File: src/rtl/tuple_enqueue_gen.sv
// tuple_enqueue_gen: write-side producer for the tuple/length FIFO that feeds
// the output queue. On start it latches a run configuration and writes
// cfg_pkt_count descriptors {five_tuple, pkt_len} into the FIFO, one per
// cycle, pausing while the FIFO reports nearly-full.
//
// Ports:
//   clk, resetn          single clock, async active-low reset
//   start, abort         one-cycle control pulses
//   cfg_*                run configuration, sampled only on an accepted start
//   fifo_data_in/wr_en   registered FIFO write port
//   fifo_nearly_full     back-pressure, one-cycle sample-to-strobe latency
//   busy, done           busy in RUN, done pulses once per run
//   sent_count           descriptors written since the last start
module tuple_enqueue_gen #(
  parameter int PKT_TUPLE_WIDTH = 104,
  parameter int PKT_LEN_WIDTH   = 16,
  parameter int CNT_WIDTH       = 32
) (
  input  logic                                   clk,
  input  logic                                   resetn,
  input  logic                                   start,
  input  logic                                   abort,
  input  logic [PKT_TUPLE_WIDTH-1:0]             cfg_base_tuple,
  input  logic [15:0]                            cfg_sport_step,
  input  logic [CNT_WIDTH-1:0]                   cfg_pkt_count,
  input  logic [PKT_LEN_WIDTH-1:0]               cfg_len_min,
  input  logic [PKT_LEN_WIDTH-1:0]               cfg_len_max,
  input  logic [PKT_LEN_WIDTH-1:0]               cfg_len_step,
  output logic [PKT_TUPLE_WIDTH+PKT_LEN_WIDTH-1:0] fifo_data_in,
  output logic                                   fifo_wr_en,
  input  logic                                   fifo_nearly_full,
  output logic                                   busy,
  output logic                                   done,
  output logic [CNT_WIDTH-1:0]                   sent_count
);

  // sport sits above dport[15:0] and proto[7:0] in the tuple
  localparam int SPORT_LSB = 24;

  typedef enum logic [1:0] {S_IDLE, S_RUN, S_DONE} state_t;

  state_t state, state_nxt;

  logic [PKT_TUPLE_WIDTH-1:0] cur_tuple, tuple_adv;
  logic [PKT_LEN_WIDTH-1:0]   cur_len, len_adv;
  logic [PKT_LEN_WIDTH-1:0]   len_min, len_max, len_step;
  logic [15:0]                sport_step;
  logic [CNT_WIDTH-1:0]       remaining;
  logic [PKT_LEN_WIDTH:0]     len_sum;
  logic                       accept, fire;

  assign accept = (state == S_IDLE) && start;
  // abort has priority over a pending write so no strobe follows it
  assign fire   = (state == S_RUN) && !abort && !fifo_nearly_full &&
                  (remaining != '0);

  assign busy = (state == S_RUN);
  assign done = (state == S_DONE);

  // Generator advance. The sum is one bit wider so a step that overflows the
  // length field still compares as "past max" and wraps to len_min. With
  // len_min > len_max every advance lands back on len_min.
  assign len_sum = {1'b0, cur_len} + {1'b0, len_step};

  always_comb begin
    tuple_adv = cur_tuple;
    tuple_adv[SPORT_LSB +: 16] = cur_tuple[SPORT_LSB +: 16] + sport_step;
    len_adv = (len_sum > {1'b0, len_max}) ? len_min
                                          : len_sum[PKT_LEN_WIDTH-1:0];
  end

  always_ff @(posedge clk or negedge resetn) begin
    if (!resetn) state <= S_IDLE;
    else         state <= state_nxt;
  end

  always_comb begin
    state_nxt = state;
    case (state)
      S_IDLE: if (start) state_nxt = (cfg_pkt_count == '0) ? S_DONE : S_RUN;
      S_RUN:  if (abort || remaining == '0) state_nxt = S_DONE;
      S_DONE: state_nxt = S_IDLE;
      default: state_nxt = S_IDLE;
    endcase
  end

  always_ff @(posedge clk or negedge resetn) begin
    if (!resetn) begin
      fifo_wr_en   <= 1'b0;
      fifo_data_in <= '0;
      sent_count   <= '0;
      cur_tuple    <= '0;
      cur_len      <= '0;
      remaining    <= '0;
      len_min      <= '0;
      len_max      <= '0;
      len_step     <= '0;
      sport_step   <= '0;
    end else begin
      fifo_wr_en <= fire;
      if (accept) begin
        cur_tuple  <= cfg_base_tuple;
        cur_len    <= cfg_len_min;
        remaining  <= cfg_pkt_count;
        sent_count <= '0;
        len_min    <= cfg_len_min;
        len_max    <= cfg_len_max;
        len_step   <= cfg_len_step;
        sport_step <= cfg_sport_step;
      end else if (fire) begin
        fifo_data_in <= {cur_tuple, cur_len};
        remaining    <= remaining - CNT_WIDTH'(1);
        sent_count   <= sent_count + CNT_WIDTH'(1);
        cur_tuple    <= tuple_adv;
        cur_len      <= len_adv;
      end
    end
  end

endmodule

File: config.mk
export PLATFORM = asap7
export DESIGN_NAME = tuple_enqueue_gen
export DESIGN_NICKNAME = d
export VERILOG_FILES = /design/src/rtl/tuple_enqueue_gen.sv
export SDC_FILE = /design/constraint.sdc
export NUM_CORES = 1
export LEC_CHECK = 0
export BUFFER_PORTS_ARGS = -buffer_cell BUFx3_ASAP7_75t_R
export CORE_ASPECT_RATIO = 1.25
export CORE_MARGIN = 1
export CORE_UTILIZATION = 58
export CORNER = WC
export CTS_CLUSTER_SIZE = 10
export DETAILED_ROUTE_END_ITERATION = 10
export PLACE_DENSITY = 0.83
export SLEW_MARGIN = 20
export SYNTH_ARGS = -nofsm -noshare
export SYNTH_HDL_FRONTEND = slang
export SYNTH_SLANG_ARGS = --single-unit
File: constraint.sdc
# times in ps, capacitances in fF
create_clock -name clk -period 1180 [get_ports clk]
set_input_delay 59 -clock clk [delete_from_list [all_inputs] [get_ports clk]]
set_output_delay 59 -clock clk [all_outputs]
set_load 0.5 [all_outputs]
# Word-level counts from Yosys, hierarchy flattened
# Index checks and enable logic that the tools add are counted.
# Widths: inputs -> output; s select.
# word_totals
regBits	371
rom_bits	0
mem_bits_rw	0
latch_bits	0
memories	0
# op_classes
magnitude_cmp	1
n_shift	0
eq_ne	4
multipliers	0
div_mod_pow	0
reduce_logical	14
n_addsub	4
mux	13
bitwise	1
# op_table
op	n
$mux 32	4
$mux 104	1
$logic_not 32->1	2
$mux 16	3
$mux 40	1
$add 32x1->32 const B	1
$reduce_bool 32->1	1
$sub 32x1->32 const B	1
$add 16x16->17	1
$gt 17x16->1	1
$add 16x16->16	1
$mux 2	3
$logic_and 1x1->1	4
$pmux 2 s2	1
$reduce_and 2->1	2
$eq 2x1->1 const B	1
$eq 2x2->1 const B	1
$logic_not 1->1	2
$logic_not 2->1	1
$ne 2x1->1 const B	1
$ne 2x2->1 const B	1
$reduce_bool 2->1	1
$logic_or 1x1->1	1
$not 1->1	1

# Logic depth before layout (Yosys ltp)
# Gate-level depths: netlist (run 1).
# depth
depth_word	6
depth_mapped	17

# Least setup slack after synthesis (run 1)
# Ideal clock, no wire load.
# synth_path
path_type	register to register
startpoint	reg cur_len[0]
endpoint	reg cur_len[10]
required_time_ps	1145.4
path_buffers	1
stages_incl_launch_ff	15
arrival_time_ps	849.2
slack_ps	296.2
path_cell_list	DFFASRHQNx1 > NOR2x1 > FAx1 > MAJx2 > OA221x2 > OA21x2 > XNOR2x2 > AO32x1 > OR3x1 > OR5x1 > OR3x1 > OR5x1 > OAI21x1 > BUFx3 > AO211x2
# synth_via
elab_chain_cells	5
# synth_lines
item	line	text
start, declared	45	logic [PKT_LEN_WIDTH-1:0] cur_len, len_adv;
start signal, assigned	103	cur_len <= cfg_len_min;
start signal, assigned	115	cur_len <= len_adv;
$add 16x16->17 *	63	assign len_sum = {1'b0, cur_len} + {1'b0, len_step};
$gt 17x16->1	68	len_adv = (len_sum > {1'b0, len_max}) ? len_min
$mux 16 *	68	
$mux 16 *	110	end else if (fire) begin
$mux 16 *	101	if (accept) begin
# Mark *: on every way between the ends. The rest lies on a longest branch, timed or not. The select of a mux whose other input is x is not followed.
# A chain may end at the register's enable or synchronous reset.

# Worst setup path after layout (run 1)
# layout_path
startpoint	reg cur_len[0]
endpoint	reg cur_len[6]
# Same word-level chain as after synthesis.

==> results of run 1 <==
[worst min-delay path: cells and delay by family]
| kind | cells | cell delay (ps) |
|---|---|---|
| buf+inv | 4 | 119 |
[layer usage]
| metal | share of wire (%) | vias up |
|---|---|---|
| M1 | - | 8037 |
| M2 | 30 | 11904 |
| M3 | 53 | 1754 |
| M4 | 12 | 281 |
| M5 | 4.7 | 2 |
| M6 | 0 | 2 |
| M7 | 0 | - |
[timing repair]
item / CTS / global route
hold buffers: 383 / 5
endpoints found under the hold margin: 278 / 5
setup buffers: 0 / 0
[worst max-delay path by stage]
stage                           from          end  slack, ps  depth (start not counted)
after floorplan           cur_len[0]  cur_len[10]        296                         14
after global placement    cur_len[0]   cur_len[0]        210                         13
after detailed placement  cur_len[0]   cur_len[1]        193                         15
after CTS                 cur_len[0]   cur_len[6]        183                         15
after global routing      cur_len[1]   cur_len[6]        158                         15
final                     cur_len[0]   cur_len[6]        184                         15
[cells by family after synthesis]
| kind of cell | count (synthesis) |
|---|---|
| and+or+nand+nor | 599 |
| AOI/OAI and AO/OA | 522 |
| DFF | 371 |
| buffers and inverters | 337 |
| xor gates and xnor gates | 65 |
| adders and majority gates | 21 |
| other | 1 |
[registers in the layout, indices dropped and copies added (netlist names)]
signal        cells
len_step         16
state             2
fifo_wr_en        1
sport_step       16
cur_tuple       104
remaining        32
len_min          16
len_max          16
fifo_data_in    120
cur_len          16
sent_count       32
[power groups by stage]
stage	clock network [mW]	registers, mW	logic, mW
floorplan	0	0.577	0.705
global placement	0	0.610	0.803
detailed placement	0	0.614	0.824
CTS	0.309	0.611	0.847
global route	0.319	0.622	0.900
finish	0.307	0.613	0.865
[cells in the mapped netlist (all sizes together), types with 2 or more instances]
library cell / number / area [um^2]
OA221: 2 / 0.467
NOR2: 162 / 14.2
INV: 200 / 8.75
OAI21: 51 / 5.95
FA: 3 / 0.612
AO211: 19 / 4.43
XOR2: 22 / 3.53
OR4: 17 / 1.74
NOR3: 2 / 0.321
AND5: 5 / 0.583
AO222: 2 / 0.350
AO32: 6 / 0.700
MAJ: 18 / 2.36
OA222: 6 / 1.05
BUF: 137 / 10.0
AOI211: 5 / 0.875
XNOR2: 43 / 6.91
OA21: 141 / 14.4
AOI21: 24 / 2.80
OA31: 3 / 0.656
OA22: 20 / 2.92
OR3: 42 / 3.67
OAI22: 6 / 0.875
AO21: 173 / 15.1
AND3: 50 / 4.37
NAND2: 201 / 17.6
DFFASRHQN: 371 / 141
AND4: 13 / 1.33
OR2: 34 / 2.97
OR5: 9 / 1.05
AND2: 60 / 5.25
AO31: 3 / 0.700
AOI22: 2 / 0.292
OA211: 50 / 5.83
AO22: 2 / 0.262
AO221: 6 / 0.875
NAND3: 4 / 0.642
[metrics by stage]
| step | util, % | total power [mW] | instances |
|---|---|---|---|
| 5_1_grt | 77.1 | 1.84 | 3150 |
| 6_report | 77.1 | 1.79 | 3150 |
| 3_5_place_dp | 68.1 | 1.44 | 2709 |
| 3_3_place_gp | 68.0 | 1.41 | 2707 |
| 2_1_floorplan | - | 1.28 | 2286 |
| 4_1_cts | 76.8 | 1.77 | 3139 |
[layout make-up]
class | count | area share (%)
Inverter | 200 | 2.35
Tie cell | 371 | 4.33
Clock buffer | 46 | 3.68
Sequential cell | 371 | 37.5
Multi-Input combinational cell | 1207 | 33.6
Tap cell | 182 | 1.42
Clock inverter | 1 | 0.0856
Timing Repair Buffer | 772 | 17.0
==> results.ini, run 1 <==
[routing]
drcViolationCount=0
m4_length_um=827
dr.pass1.iters=4
wl_um=6790
drt_iter0_markers=523
drtAntennaViolNets=0
wl_per_cell_um=2.15
m3_wirelength_um=3580
vias_per_cell=6.98
routedLengthm2_um=2060
vias=21980

[cells_and_area]
antenna_cells=0
final_cell_mix=BUFx2, DFFASRHQNx1, TIEHIx1
fin_area_um2=375
nNetsFinal=3174
multi_input_area_um2=126
area_delta_synth_final_pct=31.3
final_common_cell=BUFx2
n_fill_cell=1993
drive_above_1_share_pct=41.8
ff_latch_area_um2=141

[logic_synthesis]
synth-adder-area-share_pct=1.04
seq_area_frac_synth_pct=49.3
ys_types=41
synth-xor-area-share_pct=3.66
synthFlopType=DFFASRHQNx1
ys_seq_elements=371
async_reset_ff_share_pct=100
synth_compound_area_share_pct=20.6
syn_inst=1916
yosysWarnings=1
synth_comb_area_leader=compound AO/OA/AOI/OAI gates
netlist_area_um2=285
avgSynthCellArea_um2=0.149
yosys.area_share.simple_pct=18.8

[power]
powerDensity_mw_per_mm2=4770
pwr-share-comb_pct=48.4
intPower_mw=1.15
netSwitchingPower_mw=0.634
seqPwrFrac_pct=34.3
clkPwrFrac_pct=17.2
p_leak_nw=3750
ir_drop_mv=2.47
p_sw_share_pct=35.5

[clocking]
cts-root-buf=BUFx8
clock-sinks=371
clock_path_buffers=3
clk_pin_slew_ps=16
htreeDepth=2
cts_buffers=43
cts_tree=done
clk_latency_ps=136

[sta]
setup_viol=0
tightestPinTransition_ps=248
relSlewSlack_pct=22.5
rsz0062_at_grt=no
hold_violations=0
timing.setup.tns_ps=0
fin_ws_ps=184
fin_crit_ps=996
finalMaxSlewViolations=0
fin_skew_ps=15.2
fmax_mhz=1000
period_share_pct=84.4
holdWs_ps=2.06

[grt]
use_m3_pct=29.8
grt_use_m2_pct=29.5
grt_max_degree=102
grt_pass1_vias=20788
overflow=0
m4_usage_pct=3.41
grt_first_pass_wirelength_um=10700
busiest_layer=M3
grt.total_usage_pct=13.7

[worst_setup_path]
reg2reg_slack_ps=184
path_class=reg2reg
worstPathArrival_ps=1089
required_ps=1274
cp_cell_sequence=NOR2x1 > FAx1 > MAJx2 > OA221x2 > OA21x2 > XNOR2x2 > AO32x1 > OR3x1 > OR5x1 > OR3x1 > OR5x1 > OAI21x1 > BUFx6f > BUFx4f > AO211x2
end_kind=flip-flop
critical_path.max_stage_delay_ps=128
crit_family=simple AND/OR/NAND/NOR gates
cp_slowest_cell=OR5x1
cp_max_fo=17
critPathLaunchType=flip-flop
crit-reg2reg-launch=cur_len[0]
rr_worst_depth=15
path_buf_inv=2
reg2reg_to=cur_len[6]

[placement]
routabilityCongestion=0.594
dpl_cell_area_um2=331
place.port_buffers=359
dp_slack_ps=193
dp_hpwl_um=4430

[floorplanning]
initial_core_util_pct=58.7
ios=360
rows=91
dieArea_um2=585
core-area_um2=486
die_width_um=21.8
fp.dieH_um=26.8

[status]
status=completed

[min_path]
min_path_type=in2async

[flow_run]
maxCapViolCount=0

(Power assumes the default switching activity.)
==> inputs of run 2 (changes only) <==
Settings changed: ABC_AREA set to 1, CORE_UTILIZATION 58 to 59.
Clock period 1180 ps to 1010 ps, I/O delays scaled along.
==> run 2 against run 1 <==
Effect of this change:
- synthesized cell count is 20% higher
- fmax is 4.0% higher
- routed wire length is 19% higher
- cell area is 12% higher
- worst setup slack worse by 130 ps
- largest cell class is now multi-input combinational cells
==> results.ini, run 2 <==
[routing]
drt_iter0_markers=604
wl_um=8080
drcViolationCount=0
vias_per_cell=6.88
wl_per_cell_um=2.16
drtAntennaViolNets=0
vias=25749
dr.pass1.iters=4

[worst_setup_path]
path_class=reg2reg
cp_cell_sequence=NAND2x1 > NOR2x1 > NAND2x1 > NOR2x1 > NAND3x1 > NOR3x1 > NAND3x1 > NOR3x1 > NAND3x1 > NOR3x1 > AOI21x1 > NAND2x1 > BUFx6f > BUFx5 > NAND2x1 > OAI21x1
required_ps=1126
crit_start=remaining[6]
crit-reg2reg-launch=remaining[6]
critical_path.max_stage_delay_ps=119
cp_max_fo=41
cp_slowest_cell=DFFASRHQNx1
reg2reg_slack_ps=53
worstPathArrival_ps=1073
end_kind=flip-flop
path_common_cell=NAND2x1
critPathLaunchType=flip-flop

[grt]
grt.total_usage_pct=15.4
grt_first_pass_wirelength_um=12700
grt_pass1_vias=24771
grt_max_degree=89
overflow=0

[sta]
finalMaxSlewViolations=0
tightestPinTransition_ps=264
period_share_pct=94.8
timing.setup.tns_ps=0
rsz0062_at_grt=no
setup_viol=0
holdWs_ps=8.72
relSlewSlack_pct=17.4
fmax_mhz=1040
fin_skew_ps=17.9
fin_ws_ps=52.9
fin_crit_ps=957
hold_violations=0

[placement]
dp_slack_ps=109
place.port_buffers=359
dp_hpwl_um=5060
routabilityCongestion=0.608

[clocking]
clk_pin_slew_ps=16
htreeDepth=2
cts_hold_buf=542
cts_setup_buffers=0
cts-root-buf=BUFx8
clock_path_buffers=3
clock-sinks=371
cts_buffers=43
cts_tree=done
clk_latency_ps=142

[flow_run]
maxCapViolCount=0

[floorplanning]
dieArea_um2=632
ios=360
core-area_um2=529
die_width_um=22.7
initial_core_util_pct=59.7
fp.dieH_um=27.9
rows=95

[logic_synthesis]
yosysWarnings=1
yosysMostFrequentCell=DFFASRHQNx1
synth_area_leaders=DFFASRHQNx1, NAND2x1, OAI21x1
ys_types=39
ys_top_cells_by_count=DFFASRHQNx1, NAND2x1, INVx1
synth_comb_area_leader=simple AND/OR/NAND/NOR gates
yosys.area_share.simple_pct=22.1
synth-xor-area-share_pct=4.42
synthFlopType=DFFASRHQNx1
netlist_area_um2=316
syn_inst=2304
post-synth-top-area-fraction_pct=44.6
synth_compound_area_share_pct=21.3
async_reset_ff_share_pct=100
avgSynthCellArea_um2=0.137
synth-adder-area-share_pct=0.360
seq_area_frac_synth_pct=44.6
ys_seq_elements=371
synth.largest_area_cell=DFFASRHQNx1

[power]
pwr-share-comb_pct=57.4
powerDensity_mw_per_mm2=5870
netSwitchingPower_mw=1.04
intPower_mw=1.42
p_leak_nw=4250
seqPwrFrac_pct=28.1
p_total_mw=2.46
clkPwrFrac_pct=14.5
p_sw_share_pct=42.4
ir_drop_mv=3.44

[cells_and_area]
nNetsFinal=3758
antenna_cells=0
n_fill_cell=2042
largest_register=fifo_data_in
drive_above_1_share_pct=34.0
final_common_cell=BUFx2
area_delta_synth_final_pct=32.9
final_cell_mix=BUFx2, DFFASRHQNx1, TIEHIx1
largest_reg_flops=120
biggestRegsByFlops=fifo_data_in: 120 flops, cur_tuple: 104 flops

[min_path]
min_path_type=in2reg
worstHoldStart=cfg_pkt_count[4]

[status]
status=completed

run 2: worst paths after layout:
kind | endpoint | cells after the start
worst max-delay path | fifo_data_in[110] | 16
worst min-delay path | remaining[4] | 5
worst max register to register | fifo_data_in[110] | 16
worst min register to register | fifo_data_in[69] | 1
max in group asynchronous | sent_count[17] | 7
min in group asynchronous | fifo_data_in[20] | 5
run 2: cell families after synthesis:
group,Yosys count
AOI/OAI and AO/OA,631
xor gates and xnor gates,87
adders and majority gates,7
buffers and inverters,440
DFF,371
other,1
and+or+nand+nor,767
run 2: final cells by class:
type,count,area (um^2),area share (%)
inverter,335,14.7,3.50
multi-input combinational,1492,152,36.3
timing repair buffer,936,76.1,18.1
sequential,371,141,33.5
tap,190,5.54,1.32
clock buffer,44,13.1,3.13
clock inverter,3,1.08,0.257
tie,371,16.2,3.87
run 2: critical path: cells and delay by family, from the launching register on:
kind            cells  cell delay, ps
simple gates       12             543
flops               1             119
buf+inv             2             169
compound gates      2              66
run 2: per-layer routing:
metal | track usage (%) | wire length (um)
M2 | 32.4 | 2320
M5 | 4.58 | 386
M7 | 0 | 4
M3 | 34.3 | 4290
M6 | 0 | 0
M4 | 4.03 | 1080
run 2: metrics by stage:
step                utilization [%]  cell area [um^2]  std cells
CTS                            79.0               418       3735
detailed placement             68.8               364       3146
global route                   79.3               420       3742
global placement               68.8               364       3144
finish                         79.3               420       3742
floorplan                         -               332       2674
run 2: power groups by stage:
stage | registers, mW | clock network, mW | logic (mW)
2_1_floorplan | 0.668 | 0 | 1.09
3_3_place_gp | 0.686 | 0 | 1.26
3_5_place_dp | 0.690 | 0 | 1.28
4_1_cts | 0.686 | 0.357 | 1.39
5_1_grt | 0.701 | 0.370 | 1.48
6_report | 0.692 | 0.356 | 1.41
==> inputs of run 3 (changes only) <==
Settings changed: CTS_BUF_LIST set to BUFx8_ASAP7_75t_R BUFx16f_ASAP7_75t_R, SETUP_SLACK_MARGIN set to 20.0.
==> run 3 against run 2 <==
Effect of this change:
- global-route usage barely moved
- total power barely moved
- utilization did not move
- combinational power barely moved
- die area did not move
- final cell count did not move
- critical endpoint unchanged
- highest routed layer unchanged
==> results.ini, run 3 (same netlist as run 2, synthesis figures left out) <==
[status]
status=completed

[floorplanning]
ios=360
die_width_um=22.7
core-area_um2=529
initial_core_util_pct=59.7
fp.dieH_um=27.9
rows=95
dieArea_um2=632

[sta]
setup_viol=0
fin_skew_ps=17.1
rsz0062_at_grt=no
relSlewSlack_pct=21.9
fmax_mhz=1040
period_share_pct=94.7
fin_ws_ps=53.0
fin_crit_ps=957
tightestPinTransition_ps=250
finalMaxSlewViolations=0
hold_violations=0
timing.setup.tns_ps=0

[min_path]
worstHoldStart=cfg_pkt_count[11]
min_path_type=in2reg

[grt]
grt_pass1_vias=24714
grt.total_usage_pct=15.4
overflow=0
grt_first_pass_wirelength_um=12700
grt_max_degree=89

[clocking]
cts_hold_buf=542
cts-root-buf=BUFx8
htreeDepth=2
clk_pin_slew_ps=17
cts_buffers=43
cts_setup_buffers=0
clk_latency_ps=141
clock_path_buffers=3
cts_tree=done
clock-sinks=371

[routing]
dr.pass1.iters=4
vias=25675
vias_per_cell=6.86
wl_um=8050
drcViolationCount=0
wl_per_cell_um=2.15
drt_iter0_markers=574
drtAntennaViolNets=0

[cells_and_area]
antenna_cells=0
drive_above_1_share_pct=34.0
nNetsFinal=3758
final_cell_mix=BUFx2, DFFASRHQNx1, TIEHIx1
n_fill_cell=2041
biggestRegsByFlops=fifo_data_in: 120 flops, cur_tuple: 104 flops
largest_register=fifo_data_in
largest_reg_flops=120
final_common_cell=BUFx2
fin_area_um2=420
area_delta_synth_final_pct=32.9

[worst_setup_path]
path_class=reg2reg
crit-reg2reg-launch=remaining[6]
required_ps=1127
crit_start=remaining[6]
critPathLaunchType=flip-flop
critical_path.max_stage_delay_ps=118
worstPathArrival_ps=1074
cp_max_fo=41
cp_slowest_cell=DFFASRHQNx1
cp_cell_sequence=NAND2x1 > NOR2x1 > NAND2x1 > NOR2x1 > NAND3x1 > NOR3x1 > NAND3x1 > NOR3x1 > NAND3x1 > NOR3x1 > AOI21x1 > NAND2x1 > BUFx6f > BUFx5 > NAND2x1 > OAI21x1
path_common_cell=NAND2x1
end_kind=flip-flop

[power]
ir_drop_mv=3.44
powerDensity_mw_per_mm2=5870
p_leak_nw=4250

[placement]
dp_hpwl_um=5060
routabilityCongestion=0.608
dpl_cell_area_um2=364
dp_slack_ps=109
place.port_buffers=359

[flow_run]
maxCapViolCount=0

run 3: changes by cell type in the layout (fill, tap and decap cells not counted), sizes merged:
cell / before / now
BUF: 980 / 979
INV: 335 / 336
run 3: path summary, 6_finish.rpt:
check                      slack [ps]  cells after the start           endpoint
min                                 8                      5      remaining[11]
max                                53                     16  fifo_data_in[110]
min in group asynchronous          15                      5   fifo_data_in[20]
min reg2reg                        73                      1   fifo_data_in[69]
max reg2reg                        53                     16  fifo_data_in[110]
max in group asynchronous         811                      7     sent_count[17]
run 3: report_power, final:
| group | internal [mW] | switching, mW |
|---|---|---|
| Clock | 0.217 | 0.138 |
| Sequential | 0.551 | 0.140 |
| Combinational | 0.646 | 0.764 |
run 3: stage by stage:
| step | total power [mW] | hold slack [ps] | instances | utilization (%) |
|---|---|---|---|---|
| 2_1_floorplan | 1.75 | 22.3 | 2674 | - |
| 3_3_place_gp | 1.94 | 57.8 | 3144 | 68.8 |
| 3_5_place_dp | 1.97 | 56.8 | 3146 | 68.8 |
| 4_1_cts | 2.43 | 0.160 | 3735 | 79.0 |
| 5_1_grt | 2.55 | 1.75 | 3742 | 79.3 |
| 6_report | 2.46 | 8.16 | 3742 | 79.3 |
run 3: final cells by class:
cell class | count | area (um^2) | area share [%]
Tap cell | 190 | 5.54 | 1.32
Sequential cell | 371 | 141 | 33.5
Clock buffer | 43 | 13.1 | 3.11
Timing Repair Buffer | 936 | 76.1 | 18.1
Tie cell | 371 | 16.2 | 3.87
Multi-Input combinational cell | 1492 | 152 | 36.3
Clock inverter | 4 | 1.12 | 0.268
Inverter | 335 | 14.7 | 3.50
run 3: worst max-delay path: cells and delay by family, from the launching register on:
family          cells  cell delay, ps
simple gates       12             545
buf+inv             2             170
flops               1             118
compound gates      2              64
run 3: layer usage:
metal | up-vias | global-route usage (%) | wire (um)
M1 | 9360 | - | -
M2 | 13808 | 32.6 | 2330
M3 | 2162 | 34.1 | 4270
M4 | 335 | 3.80 | 1060
M5 | 6 | 4.55 | 384
M6 | 4 | 0 | 0
M7 | - | 0 | 1
